`config.mk`:
```
export PLATFORM = asap7
export DESIGN_NAME = pc_sequencer
export DESIGN_NICKNAME = d
export VERILOG_FILES = /design/src/rtl/pc_sequencer.sv
export SDC_FILE = /design/constraint.sdc
export NUM_CORES = 1
export LEC_CHECK = 0
export ABC_AREA = 1
export BUFFER_PORTS_ARGS = -buffer_cell BUFx2_ASAP7_75t_R
export CAP_MARGIN = 20
export CELL_PAD_IN_SITES_DETAIL_PLACEMENT = 2
export CELL_PAD_IN_SITES_GLOBAL_PLACEMENT = 2
export CORE_MARGIN = 1
export CORE_UTILIZATION = 35
export CORNER = WC
export CTS_CLUSTER_SIZE = 16
export DETAILED_ROUTE_END_ITERATION = 7
export PLACE_DENSITY = 0.88
export SETUP_SLACK_MARGIN = 50.0
export SLEW_MARGIN = 20
export SYNTH_ARGS = -nofsm -noshare
export SYNTH_HDL_FRONTEND = slang
export SYNTH_SLANG_ARGS = --single-unit
```
`constraint.sdc`:
```
# times in ps, capacitances in fF
create_clock -name Clk -period 527 [get_ports Clk]
set_input_delay 0 -clock Clk [delete_from_list [all_inputs] [get_ports Clk]]
set_output_delay 0 -clock Clk [all_outputs]
set_load 0.5 [all_outputs]
```
`src/rtl/pc_sequencer.sv`:
```
// PC register and instruction-fetch handshake controller for the CPU front end.
// Chooses the next PC, holds it across stalls and memory waits, and records EPC.
module pc_sequencer #(
  parameter int unsigned     WIDTH      = 32,
  parameter logic [WIDTH-1:0] RESET_ADDR = 32'h0000_0000,
  parameter logic [WIDTH-1:0] EXC_VECTOR = 32'h0000_0080
) (
  input  logic             Clk,
  input  logic             Reset,
  input  logic             Stall,
  input  logic             BranchTaken,
  input  logic [WIDTH-1:0] BranchTarget,
  input  logic             Jump,
  input  logic [WIDTH-1:0] JumpTarget,
  input  logic             Exception,
  input  logic             Halt,
  input  logic             Resume,
  input  logic             IfAck,
  output logic             IfReq,
  output logic [WIDTH-1:0] IfAddr,
  output logic [WIDTH-1:0] Address,
  output logic [WIDTH-1:0] EPC,
  output logic [1:0]       State
);

  typedef enum logic [1:0] {
    S_IDLE  = 2'd0,
    S_FETCH = 2'd1,
    S_WAIT  = 2'd2,
    S_HALT  = 2'd3
  } state_t;

  localparam logic [WIDTH-1:0] PC_STEP = {{(WIDTH-3){1'b0}}, 3'd4};

  function automatic logic [WIDTH-1:0] word_align(input logic [WIDTH-1:0] a);
    return {a[WIDTH-1:2], 2'b00};
  endfunction

  state_t           state_q, state_d;
  logic [WIDTH-1:0] addr_q, addr_d;
  logic [WIDTH-1:0] epc_q, epc_d;
  logic             pend_valid_q, pend_valid_d;
  logic             pend_jump_q, pend_jump_d;
  logic [WIDTH-1:0] pend_addr_q, pend_addr_d;

  logic             if_req_s;
  logic             accept_s;
  logic             advance_s;
  logic [WIDTH-1:0] next_pc_s;

  assign if_req_s  = (state_q == S_FETCH) || (state_q == S_WAIT);
  assign accept_s  = if_req_s & IfAck;
  assign advance_s = accept_s & ~Stall;

  assign IfReq   = if_req_s;
  assign IfAddr  = addr_q;
  assign Address = addr_q;
  assign EPC     = epc_q;
  assign State   = state_q;

  // Live redirects beat a latched one; sequential fetch is the fallback.
  always_comb begin
    next_pc_s = addr_q + PC_STEP;
    if (Jump) begin
      next_pc_s = word_align(JumpTarget);
    end else if (BranchTaken) begin
      next_pc_s = word_align(BranchTarget);
    end else if (pend_valid_q) begin
      next_pc_s = pend_addr_q;
    end else begin
      next_pc_s = addr_q + PC_STEP;
    end
  end

  always_comb begin
    state_d      = state_q;
    addr_d       = addr_q;
    epc_d        = epc_q;
    pend_valid_d = pend_valid_q;
    pend_jump_d  = pend_jump_q;
    pend_addr_d  = pend_addr_q;

    if (Exception) begin
      epc_d        = addr_q;
      addr_d       = EXC_VECTOR;
      pend_valid_d = 1'b0;
      pend_jump_d  = 1'b0;
      state_d      = S_IDLE;
    end else begin
      case (state_q)
        S_IDLE: begin
          state_d = S_FETCH;
        end
        S_FETCH, S_WAIT: begin
          if (advance_s) begin
            addr_d       = next_pc_s;
            pend_valid_d = 1'b0;
            pend_jump_d  = 1'b0;
            state_d      = Halt ? S_HALT : S_FETCH;
          end else begin
            state_d = accept_s ? S_FETCH : S_WAIT;
            // A latched jump may only be displaced by a newer jump.
            if (Jump) begin
              pend_valid_d = 1'b1;
              pend_jump_d  = 1'b1;
              pend_addr_d  = word_align(JumpTarget);
            end else if (BranchTaken && !(pend_valid_q && pend_jump_q)) begin
              pend_valid_d = 1'b1;
              pend_jump_d  = 1'b0;
              pend_addr_d  = word_align(BranchTarget);
            end else begin
              pend_valid_d = pend_valid_q;
            end
          end
        end
        S_HALT: begin
          state_d = Resume ? S_FETCH : S_HALT;
        end
        default: begin
          state_d = S_IDLE;
        end
      endcase
    end
  end

  always_ff @(posedge Clk or negedge Reset) begin
    if (!Reset) begin
      state_q      <= S_IDLE;
      addr_q       <= RESET_ADDR;
      epc_q        <= '0;
      pend_valid_q <= 1'b0;
      pend_jump_q  <= 1'b0;
      pend_addr_q  <= '0;
    end else begin
      state_q      <= state_d;
      addr_q       <= addr_d;
      epc_q        <= epc_d;
      pend_valid_q <= pend_valid_d;
      pend_jump_q  <= pend_jump_d;
      pend_addr_q  <= pend_addr_d;
    end
  end

endmodule

```
* After elaboration in Yosys (flattened, before gate mapping)
Index checks and enable logic that the tools add are counted.
Storage, ports and cells: register bits 100, latch bits 0, RAM bits 0, ROM bits 0, output and inout bits 99, word-level logic and storage cells 52, memories 0
Operators by class: add/sub/neg operators 1, $mul 0, div/mod/pow operators 0, magnitude comparators 0, eq/ne operators 3, shift operators 0, muxes and demuxes 24, bitwise operators 5, reduce and logical (&&, ||, !) cells 13
Operator list (count):
- $mux W32 | 8
- $add A32 B3 Y32 const B | 1
- $mux W1 | 10
- $mux W2 | 5
- $pmux W2 S3 | 1
- $reduce_bool A2 Y1 | 3
- $eq A2 B2 Y1 const B | 2
- $reduce_and A2 Y1 | 2
- $reduce_and A4 Y1 | 1
- $reduce_bool A4 Y1 | 1
- $not A1 Y1 | 3
- $and A1 B1 Y1 | 2
- $eq A2 B1 Y1 const B | 1
- $logic_and A1 B1 Y1 | 2
- $logic_not A2 Y1 | 1
- $reduce_or A2 Y1 | 1
- $logic_not A1 Y1 | 1
- $logic_or A1 B1 Y1 | 1

* Logic depth before layout (Yosys ltp)
Gate-level depths: netlist (run 1).
depth after elaboration 8, mapped depth 10, mapped depth without buffers 9

* Worst setup path before layout (run 1)
Ideal clock, no wire load.
path kind flip-flop to flip-flop, from reg addr_q[2], in the netlist Address[2], to reg addr_q[19], in the netlist Address[19], setup time 38.1 ps, arrival 394.2 ps, data required time 488.9 ps, slack 94.7 ps, stages on the path, launching flop included 10, path through DFFASRHQNx1 -> NOR2x2 -> NAND2x2 -> NOR2x2 -> NAND2x2 -> INVx2 -> AO21x1 -> NAND2x1 -> AOI21x1 -> OAI21x1
On the way: word-level cells in the longest chain between the ends 7
Ends and longest elaborated chain:
- start, declared | line 40 | logic [WIDTH-1:0] addr_q, addr_d;
- start signal, assigned | line 136 | addr_q <= addr_d;
- $add A32 B3 Y32 | line 71 | next_pc_s = addr_q + PC_STEP;
- $mux W32 | line 68 | end else if (pend_valid_q) begin
- $mux W32 | line 66 | end else if (BranchTaken) begin
- $mux W32 | line 64 | if (Jump) begin
- $mux W32 | line 95 | if (advance_s) begin
- $mux W32 | line 90 | case (state_q)
- $mux W32 | line 83 | if (Exception) begin
No other way between the ends. The select of a mux whose other input is x is not followed. A chain may end at the register's enable or synchronous reset.

* Worst setup path after layout (run 1)
from reg state_q[0], in the netlist State[0], to reg pend_addr_q[11]
On the way: word-level cells in the longest chain between the ends 6
Ends and longest elaborated chain:
- start, declared | line 39 | state_t state_q, state_d;
- start signal, assigned | line 135 | state_q <= state_d;
- $eq A2 B1 Y1 or $eq A2 B2 Y1 (tied branches) | line 51, 90
- $logic_or A1 B1 Y1 | line 51 | assign if_req_s = (state_q == S_FETCH) || (state_q == S_WAIT);
- $and A1 B1 Y1 | line 52 | assign accept_s = if_req_s & IfAck;
- $and A1 B1 Y1 | line 53 | assign advance_s = accept_s & ~Stall;
- $not A1 Y1 (no line)
- $reduce_and A4 Y1 (no line) *
- end signal, assigned | line 140 | pend_addr_q <= pend_addr_d;
- end, declared | line 44 | logic [WIDTH-1:0] pend_addr_q, pend_addr_d;
Every way passes the cells marked *; elsewhere a longest branch is shown, timed or not.

==> results of run 1 <==
==> per-layer routing <==
layer / GRT usage, % / wire length, µm
M6: 0 / 0
M3: 21.1 / 1510
M4: 2.24 / 203
M7: 0 / 0
M2: 23.5 / 1140
M5: 2.42 / 86
==> registers in the layout (all words and copies together) (netlist names) <==
signal        cells
pend_addr_q      30
pend_jump_q       1
Address          30
pend_valid_q      1
State             2
EPC              30
==> layout by cell type, fill, tap and decap left out, types with 2 or more instances in the layout <==
cell type                netlist  layout
INVx1_ASAP7_75t_R             76      75
NOR2x1_ASAP7_75t_R           105     105
BUFx10_ASAP7_75t_R             0       3
AO21x1_ASAP7_75t_R            87      87
AOI21x1_ASAP7_75t_R           58      58
OR2x2_ASAP7_75t_R              2       2
NAND2x1_ASAP7_75t_R           55      54
AND3x1_ASAP7_75t_R             5       5
XOR2x2_ASAP7_75t_R             2       2
BUFx2_ASAP7_75t_R             64     323
NOR2x2_ASAP7_75t_R             3       3
BUFx3_ASAP7_75t_R              7       5
TIEHIx1_ASAP7_75t_R            1      94
TIELOx1_ASAP7_75t_R            1       6
DFFASRHQNx1_ASAP7_75t_R       94      94
OAI22x1_ASAP7_75t_R           13      13
BUFx6f_ASAP7_75t_R             0       2
INVx5_ASAP7_75t_R              0       2
BUFx4_ASAP7_75t_R              0      10
BUFx5_ASAP7_75t_R              2       2
NAND2x2_ASAP7_75t_R            3       4
OR3x1_ASAP7_75t_R              2       2
OA21x2_ASAP7_75t_R            21      21
INVx2_ASAP7_75t_R              2       3
BUFx8_ASAP7_75t_R              0       2
AND2x2_ASAP7_75t_R            55      55
NAND3x1_ASAP7_75t_R            2       2
NOR3x1_ASAP7_75t_R             3       3
AO21x2_ASAP7_75t_R            10      10
OAI21x1_ASAP7_75t_R           58      58
==> final timing paths <==
| kind | start | end | cells after the start |
|---|---|---|---|
| setup / recovery | State[0] | pend_addr_q[11] | 8 |
| hold / removal | JumpTarget[3] | Address[3] | 6 |
| setup reg to reg | State[0] | pend_addr_q[11] | 8 |
| hold reg to reg | pend_addr_q[22] | pend_addr_q[22] | 1 |
| max in group asynchronous | Reset | pend_addr_q[24] | 5 |
| min in group asynchronous | Reset | EPC[5] | 5 |
==> cell usage after synthesis (7+ instances only) <==
| cell type | n |
|---|---|
| OAI21x1_ASAP7_75t_R | 58 |
| OAI22x1_ASAP7_75t_R | 13 |
| AOI21x1_ASAP7_75t_R | 58 |
| OA21x2_ASAP7_75t_R | 21 |
| NAND2x1_ASAP7_75t_R | 55 |
| AND2x2_ASAP7_75t_R | 55 |
| DFFASRHQNx1_ASAP7_75t_R | 94 |
| AO21x1_ASAP7_75t_R | 87 |
| BUFx2_ASAP7_75t_R | 64 |
| AO21x2_ASAP7_75t_R | 10 |
| BUFx3_ASAP7_75t_R | 7 |
| INVx1_ASAP7_75t_R | 76 |
| NOR2x1_ASAP7_75t_R | 105 |
==> worst min-delay path, stage by stage <==
cell                 delay, ps
BUFx2_ASAP7_75t_R           23
AND2x2_ASAP7_75t_R          30
OAI21x1_ASAP7_75t_R         20
OA21x2_ASAP7_75t_R          26
BUFx2_ASAP7_75t_R           25
OAI22x1_ASAP7_75t_R         12
==> layout make-up <==
cell class / count / share of cell area [%]
Inverter: 80 / 2.94
Clock inverter: 2 / 0.166
Sequential cell: 94 / 29.0
Tap cell: 120 / 2.85
Timing Repair Buffer: 336 / 20.5
Multi-Input combinational cell: 492 / 39.9
Tie cell: 100 / 3.56
Clock buffer: 12 / 1.11
==> power breakdown <==
part	leakage, nW	switching, mW	total (mW)	internal, mW
clock network	26.9	0.0557	0.0944	0.0387
logic	1140	0.0780	0.154	0.0749
registers	189	0.0240	0.175	0.151
total	1360	0.158	0.423	0.264
==> logic make-up after synthesis <==
group           count (synthesis)  share of synthesized area, %
other cells                     2                        0.0931
compound gates                250                          28.3
simple gates                  239                          23.3
buf+inv                       155                          9.93
xor+xnor                        3                         0.512
flops                          94                          37.9
==> timing repair <==
item                       in CTS  in global routing
setup buffers                   0                 16
hold buffers                  140                  0
hold endpoints to repair      126                  0
setup endpoints to repair       0                 22
==> run summary, run 1 <==
The run finished with clean final reports. The count of unique library cells instantiated by Yosys is 34. The initial cell density of the core is 35.6%. Static timing analysis puts the maximum clock frequency at 2.15 GHz.

Counting flops with an async set or reset pin after synthesis yields a share of 100%. The arrival time of the worst setup path came out at 535 ps. The net count reported at finish is 1186. In this design, the largest share of critical-path delay is due to simple AND/OR/NAND/NOR gates. Setup violations remaining at the end of the flow were counted as 0. The total power draw is 423 µW. For this run, the share of the core covered by cells in the final layout is 46.5%. The number of H-tree levels is 3. The area growth from synthesis to layout is 30.8%. The post-route netlist has 40.9% of its cells at a drive strength greater than 1. Summing all placed instances gives a cell area of 109 µm². Excluding fillers, the count of instances in the completed layout stands at 1236. The ratio of total power to cell area came out at 3440 mW/mm². The placement row count is 60. The number of violations reported at the end of detailed-routing iteration 0 is 99. Hold timing on the final database bottoms out at a slack of 8.89 ps. The number of sinks on the clock net is 94. The first global-routing pass estimated 4370 µm of wire.

The routability congestion estimate came out at 0.544. In this run, placement finished with an instance count of 1064. The number of failing hold endpoints at the final stage was 0. The clock slew seen by the registers of the worst setup and hold paths came out at 44 ps. The worst setup path is captured at a flop. After floorplanning, the core was sized to cover 264 µm². The total die area came out at 338 µm².

The worst IR drop on VDD is 1.09 mV. In the synthesized netlist the dominant register cell turns out to be DFFASRHQNx1_ASAP7_75t_R. The detailed-route via count came out at 8022. Registers take 35.6 µm². The critical path startpoint category is a flop.

The number of slew-limit violations in the final report came out at 0. The number of violations of the max-capacitance limit came out at 0. The number of diodes is 0. The max-slew headroom at the worst pin came out at 24.2%. Fill cells in the final layout number 1850. In this design, the stage delay of the slowest critical-path cell is 109 ps. The worst path meets setup with 62.8 ps of slack.

During I/O placement, the number of pins put on the boundary was 172. The die outline width is 18.4 µm. For this run, the number of Yosys warnings is 1. The via density per instance is 6.49. The slew at the pin with the worst max-slew slack came out at 243 ps. Counting stages on the worst path, the most repeated cell is OAI21x1_ASAP7_75t_R. Of the available clock period, the critical path in the final layout requires 88.1%. The maximum clock skew at final layout is 8.40 ps.

The number of input and output port buffers inserted is 161. The number of detailed-route iterations in the first pass is 3. The register-to-register setup slack is 63 ps. The area of the multi-input gates is 49.0 µm². Of all nets on the critical path, the largest fanout is 23.

In the synthesized netlist, the number of instances is 743. A synthesized cell averages 0.127 µm². After legalization and detailed placement, the total HPWL measured 1930 µm. The critical path contains buffers and inverters numbering 2 combined. The signal on the critical path passes through XOR2x2 > AND3x4 > NOR2x2 > AND2x6 > BUFx4f > OAI21x1 > OAI21x1 > BUFx2. The worst setup path is of the flop to flop kind. CTS placed an instance of BUFx4_ASAP7_75t_R at the clock tree root. The static leakage came out at 1360 nW. The flip-flop and latch count after synthesis came out at 94. The later-pin clock latency in the skew report is 98 ps. After synthesis, the cell types taking the most area are DFFASRHQNx1_ASAP7_75t_R (38%), NOR2x1_ASAP7_75t_R (9.8%), AO21x1_ASAP7_75t_R (8.1%).

Among all stages on the critical path, the largest delay is contributed by DFFASRHQNx1_ASAP7_75t_R. In the final timing run, aggregate negative setup slack is 0 ps. The routed design could run at a clock period as short as 464 ps. Setup repair after global routing left no endpoint under its margin. The aggregate routed wire length is 2930 µm. The sequential element share of the synthesized area came out at 37.9%. The largest net degree at the start of global routing is 59. The via count of the first global-routing pass came out at 7829. The dominant cell type by area after synthesis is DFFASRHQNx1_ASAP7_75t_R.

The buffer levels on the longest clock path came out at 2. The final cell area excluding filler cells is 123 µm². In the routed design, unresolved DRC markers number 0. The synthesized cell area came out at 94.0 µm².

The aggregate global routing overflow is 0. The TritonCTS clock tree is built. The tightest min-delay check is of the primary input to flop type.

The total global-route track usage is 10.1%. The required time of the critical path came out at 598 ps. The die height came out at 18.4 µm. The setup slack after placement came out at 59.2 ps.

The area share of the largest cell type after synthesis came out at 37.9%. The total CTS buffers came out at 9. In this run the remaining antenna-violating nets after routing total 0. The detail-routed net length per standard cell is 2.37 µm.
Note: power is estimated with default switching activity, not from simulation.
==> run 2: changes to the inputs <==
--- a/config.mk
+++ b/config.mk
@@ -11,11 +11,11 @@
 export CELL_PAD_IN_SITES_DETAIL_PLACEMENT = 2
 export CELL_PAD_IN_SITES_GLOBAL_PLACEMENT = 2
 export CORE_MARGIN = 1
-export CORE_UTILIZATION = 35
+export CORE_UTILIZATION = 38
 export CORNER = WC
 export CTS_CLUSTER_SIZE = 16
 export DETAILED_ROUTE_END_ITERATION = 7
-export PLACE_DENSITY = 0.88
+export PLACE_DENSITY = 0.93
 export SETUP_SLACK_MARGIN = 50.0
 export SLEW_MARGIN = 20
 export SYNTH_ARGS = -nofsm -noshare
==> constraint.sdc (replaced) <==
# times in ps, capacitances in fF
create_clock -name Clk -period 590 [get_ports Clk]
set_input_delay 0 -clock Clk [delete_from_list [all_inputs] [get_ports Clk]]
set_output_delay 0 -clock Clk [all_outputs]
set_load 0.5 [all_outputs]
==> run summary, run 2 (synthesis results as in run 1) <==
The total power draw is 384 µW (-9.4%). The setup slack of the critical path after layout came out at 67.7 ps (+4.92 ps). The M2 routed wirelength after detailed routing was 1140 µm (+0.35%). The arrival time of the worst setup path came to 593 ps (+58 ps).

The sum of negative setup slack is 0 ps (unchanged). The die outline width came out at 17.7 µm (-3.6%). The placement row count came out at 57 (-5.0%). TritonCTS built the clock tree. The buffer levels on the longest clock path came out at 2 (unchanged). The number of violations of the max-capacitance limit is 0 (unchanged). The net switching share of the total power came out at 37.3% (+0.046 points).

Setup repair after global routing left no endpoint under its margin. The number of diodes came out at 0 (unchanged). The cell total after placement is 1055 (-0.85%). Leaving out fill and tap cells, the most frequent cell in the layout is BUFx2_ASAP7_75t_R. The number of detailed-route iterations in the first pass is 2 (-1). The final period utilization was 88.5% (+0.44 points). The largest net degree at the start of global routing came out at 66 (+12%). The die height came to 17.7 µm (-3.6%). The post-route antenna net violation count is 0 (unchanged). The routability congestion estimate came out at 0.543 (-0.29%). The total global-route track usage is 11.8% (+1.7 points). The slew at the pin with the worst max-slew slack is 243 ps (+0.0550 ps).

The worst hold slack after final layout came out at 2.68 ps (-6.21 ps). The portion of total power attributed to combinational logic came out at 35.8% (-0.6 points). The number of design rule violations left after detail routing is 0 (unchanged). The run finished with clean final reports. The max-slew headroom at the worst pin was 24.1% (about the same). The M4 wire length is 232 µm (+14%). The aggregate global routing overflow was 0 (unchanged). The net count reported at finish was 1170 (-1.3%). The total die area is 314 µm² (-7.1%). The number of violations reported at the end of detailed-routing iteration 0 is 171 (+73%). The detail-routed net length per standard cell came out at 2.53 µm (+6.5%).

The maximum clock skew at final layout is 9.57 ps (+1.17 ps). The critical path startpoint category is a flop. The area of the core is 241 µm² (-8.8%). STA classifies the critical path endpoint as a flop. The placed wire-length estimate is 1910 µm (-1.0%).

The number of slew-limit violations in the final report is 0 (unchanged). The area of the multi-input gates came out at 49.0 µm² (-0.12%). The number of sinks on the clock net is 94 (unchanged).

In the layout the commonest cells are BUFx2_ASAP7_75t_R (312), NOR2x1_ASAP7_75t_R (105), DFFASRHQNx1_ASAP7_75t_R (94), TIEHIx1_ASAP7_75t_R (94), AO21x1_ASAP7_75t_R (87). The destination of the worst hold path is pend_addr_q[11]. The type of the most critical hold path is primary input to flop. The worst setup path is of the flop to flop kind. The worst hold path begins at BranchTarget[11]. The startpoint identified for the worst register-to-register timing path is State[0]. The clock slew seen by the registers of the worst setup and hold paths came out at 46 ps (+2 ps). The ratio of total power to cell area came out at 3160 mW/mm² (-8.1%). The minimum clock period after layout was 522 ps (+58.1 ps).

The worst IR drop on VDD is 0.914 mV (-16%). The setup fix buffers added after clock tree synthesis came out at 0 (unchanged). The internal portion of total power came out at 239 µW (-9.5%). The area growth from synthesis to layout is 29.1%. The setup slack after placement came out at 97.5 ps (+38.2 ps). The required time of the critical path came to 661 ps (+63 ps). The net load switching power came to 143 µW (-9.3%).

In this run the critical register-to-register path is captured at pend_addr_q[19]. The number of H-tree levels came to 3 (unchanged). The non-filler instance count after layout is 1215 (-1.7%). The core occupancy in the finished layout came to 50.3% (+3.8 points). The routed length on M3 is 1600 µm (+6.6%). The number of input and output port buffers inserted is 161 (unchanged). The initial cell density of the core came out at 39.0% (+3.4 points). The first-pass GRT wire length came out at 4710 µm (+7.7%). The worst reg-to-reg path cell count came out at 9 (+1).

The filler cell count in the final layout is 1758 (-5.0%). CTS placed an instance of BUFx4_ASAP7_75t_R at the clock tree root. The number of setup violations in the final report is 0 (unchanged).

The share of total power in sequential cells came out at 41.0% (-0.3 points). The total placed instance area was 109 µm² (-0.47%). The later-pin clock latency in the skew report came to 99 ps (about the same).

The static leakage was 1330 nW (-2.4%). The final cell area excluding filler cells came to 121 µm² (-1.4%). The via count of the first global-routing pass came out at 8070 (+3.1%). The share of cells above drive strength 1 came to 40.0% (-0.90 points). The number of failing hold endpoints at the final stage was 0 (unchanged). The peak fanout along the critical path came out at 31 (+35%). The area taken by flip-flops and latches came out at 35.6 µm² (unchanged). The register-to-register setup slack is 68 ps (+5 ps). The detailed-route via count came out at 8045 (+0.29%). The via density per instance came to 6.62 (+2.0%). The achievable frequency came out at 1.91 GHz (-11%). The instance count along the most critical hold path is 6 (unchanged). The I/O pin count was 172 (unchanged). The total CTS buffers is 9 (unchanged). The part of the total power dissipated in the clock network is 23.2% (+0.9 points). The aggregate routed wire length is 3070 µm (+4.7%).
==> run 2: how the worst max path moves through the flow <==
stage	endpoint	from	depth (start not counted)	slack, ps
after floorplan	Address[19]	Address[2]	9	158
after CTS	pend_addr_q[19]	State[0]	9	64
final	pend_addr_q[19]	State[0]	9	68
after global routing	pend_addr_q[19]	State[0]	9	56
after global placement	pend_addr_q[25]	State[0]	7	105
after detailed placement	pend_addr_q[25]	State[0]	7	97
==> run 2: power by group through the flow <==
stage,clock network (mW),registers (mW),logic (mW)
5_1_grt,0.0939,0.158,0.144
2_1_floorplan,0,0.155,0.0941
6_report,0.0890,0.157,0.137
3_5_place_dp,0,0.159,0.117
3_3_place_gp,0,0.158,0.115
4_1_cts,0.0884,0.156,0.132
==> run 2: critical path, cell delays in order (launching register included) <==
cell and delay, ps:
DFFASRHQNx1_ASAP7_75t_R 109, XOR2x2_ASAP7_75t_R 68, AND3x4_ASAP7_75t_R 49, NOR2x2_ASAP7_75t_R 25, AND2x6_ASAP7_75t_R 69, BUFx2_ASAP7_75t_R 62, OAI21x1_ASAP7_75t_R 22, BUFx2_ASAP7_75t_R 33
OAI21x1_ASAP7_75t_R 12, BUFx2_ASAP7_75t_R 32
==> run 2: final cells by class <==
type,instances,share of cell area [%]
timing repair buffer,320,19.5
tie,100,3.61
clock inverter,2,0.144
tap,114,2.74
multi-input combinational,492,40.4
sequential,94,29.4
clock buffer,13,1.27
inverter,80,2.97
==> run 2: routing by layer <==
metal  vias to the layer above  global-route usage [%]  part of all wire (%)
M2                        4492                    25.9                    37
M5                           0                    2.94                   3.0
M7                           -                       0                     0
M6                           0                       0                     0
M4                         100                    2.37                   7.6
M3                         489                    26.0                    52
M1                        2964                       -                     -
==> run 2: timing repair <==
| item | 4_1_cts | 5_1_grt |
|---|---|---|
| endpoints found under the hold margin | 140 | 0 |
| hold buffers | 145 | 0 |
| setup endpoints to repair | 0 | 7 |
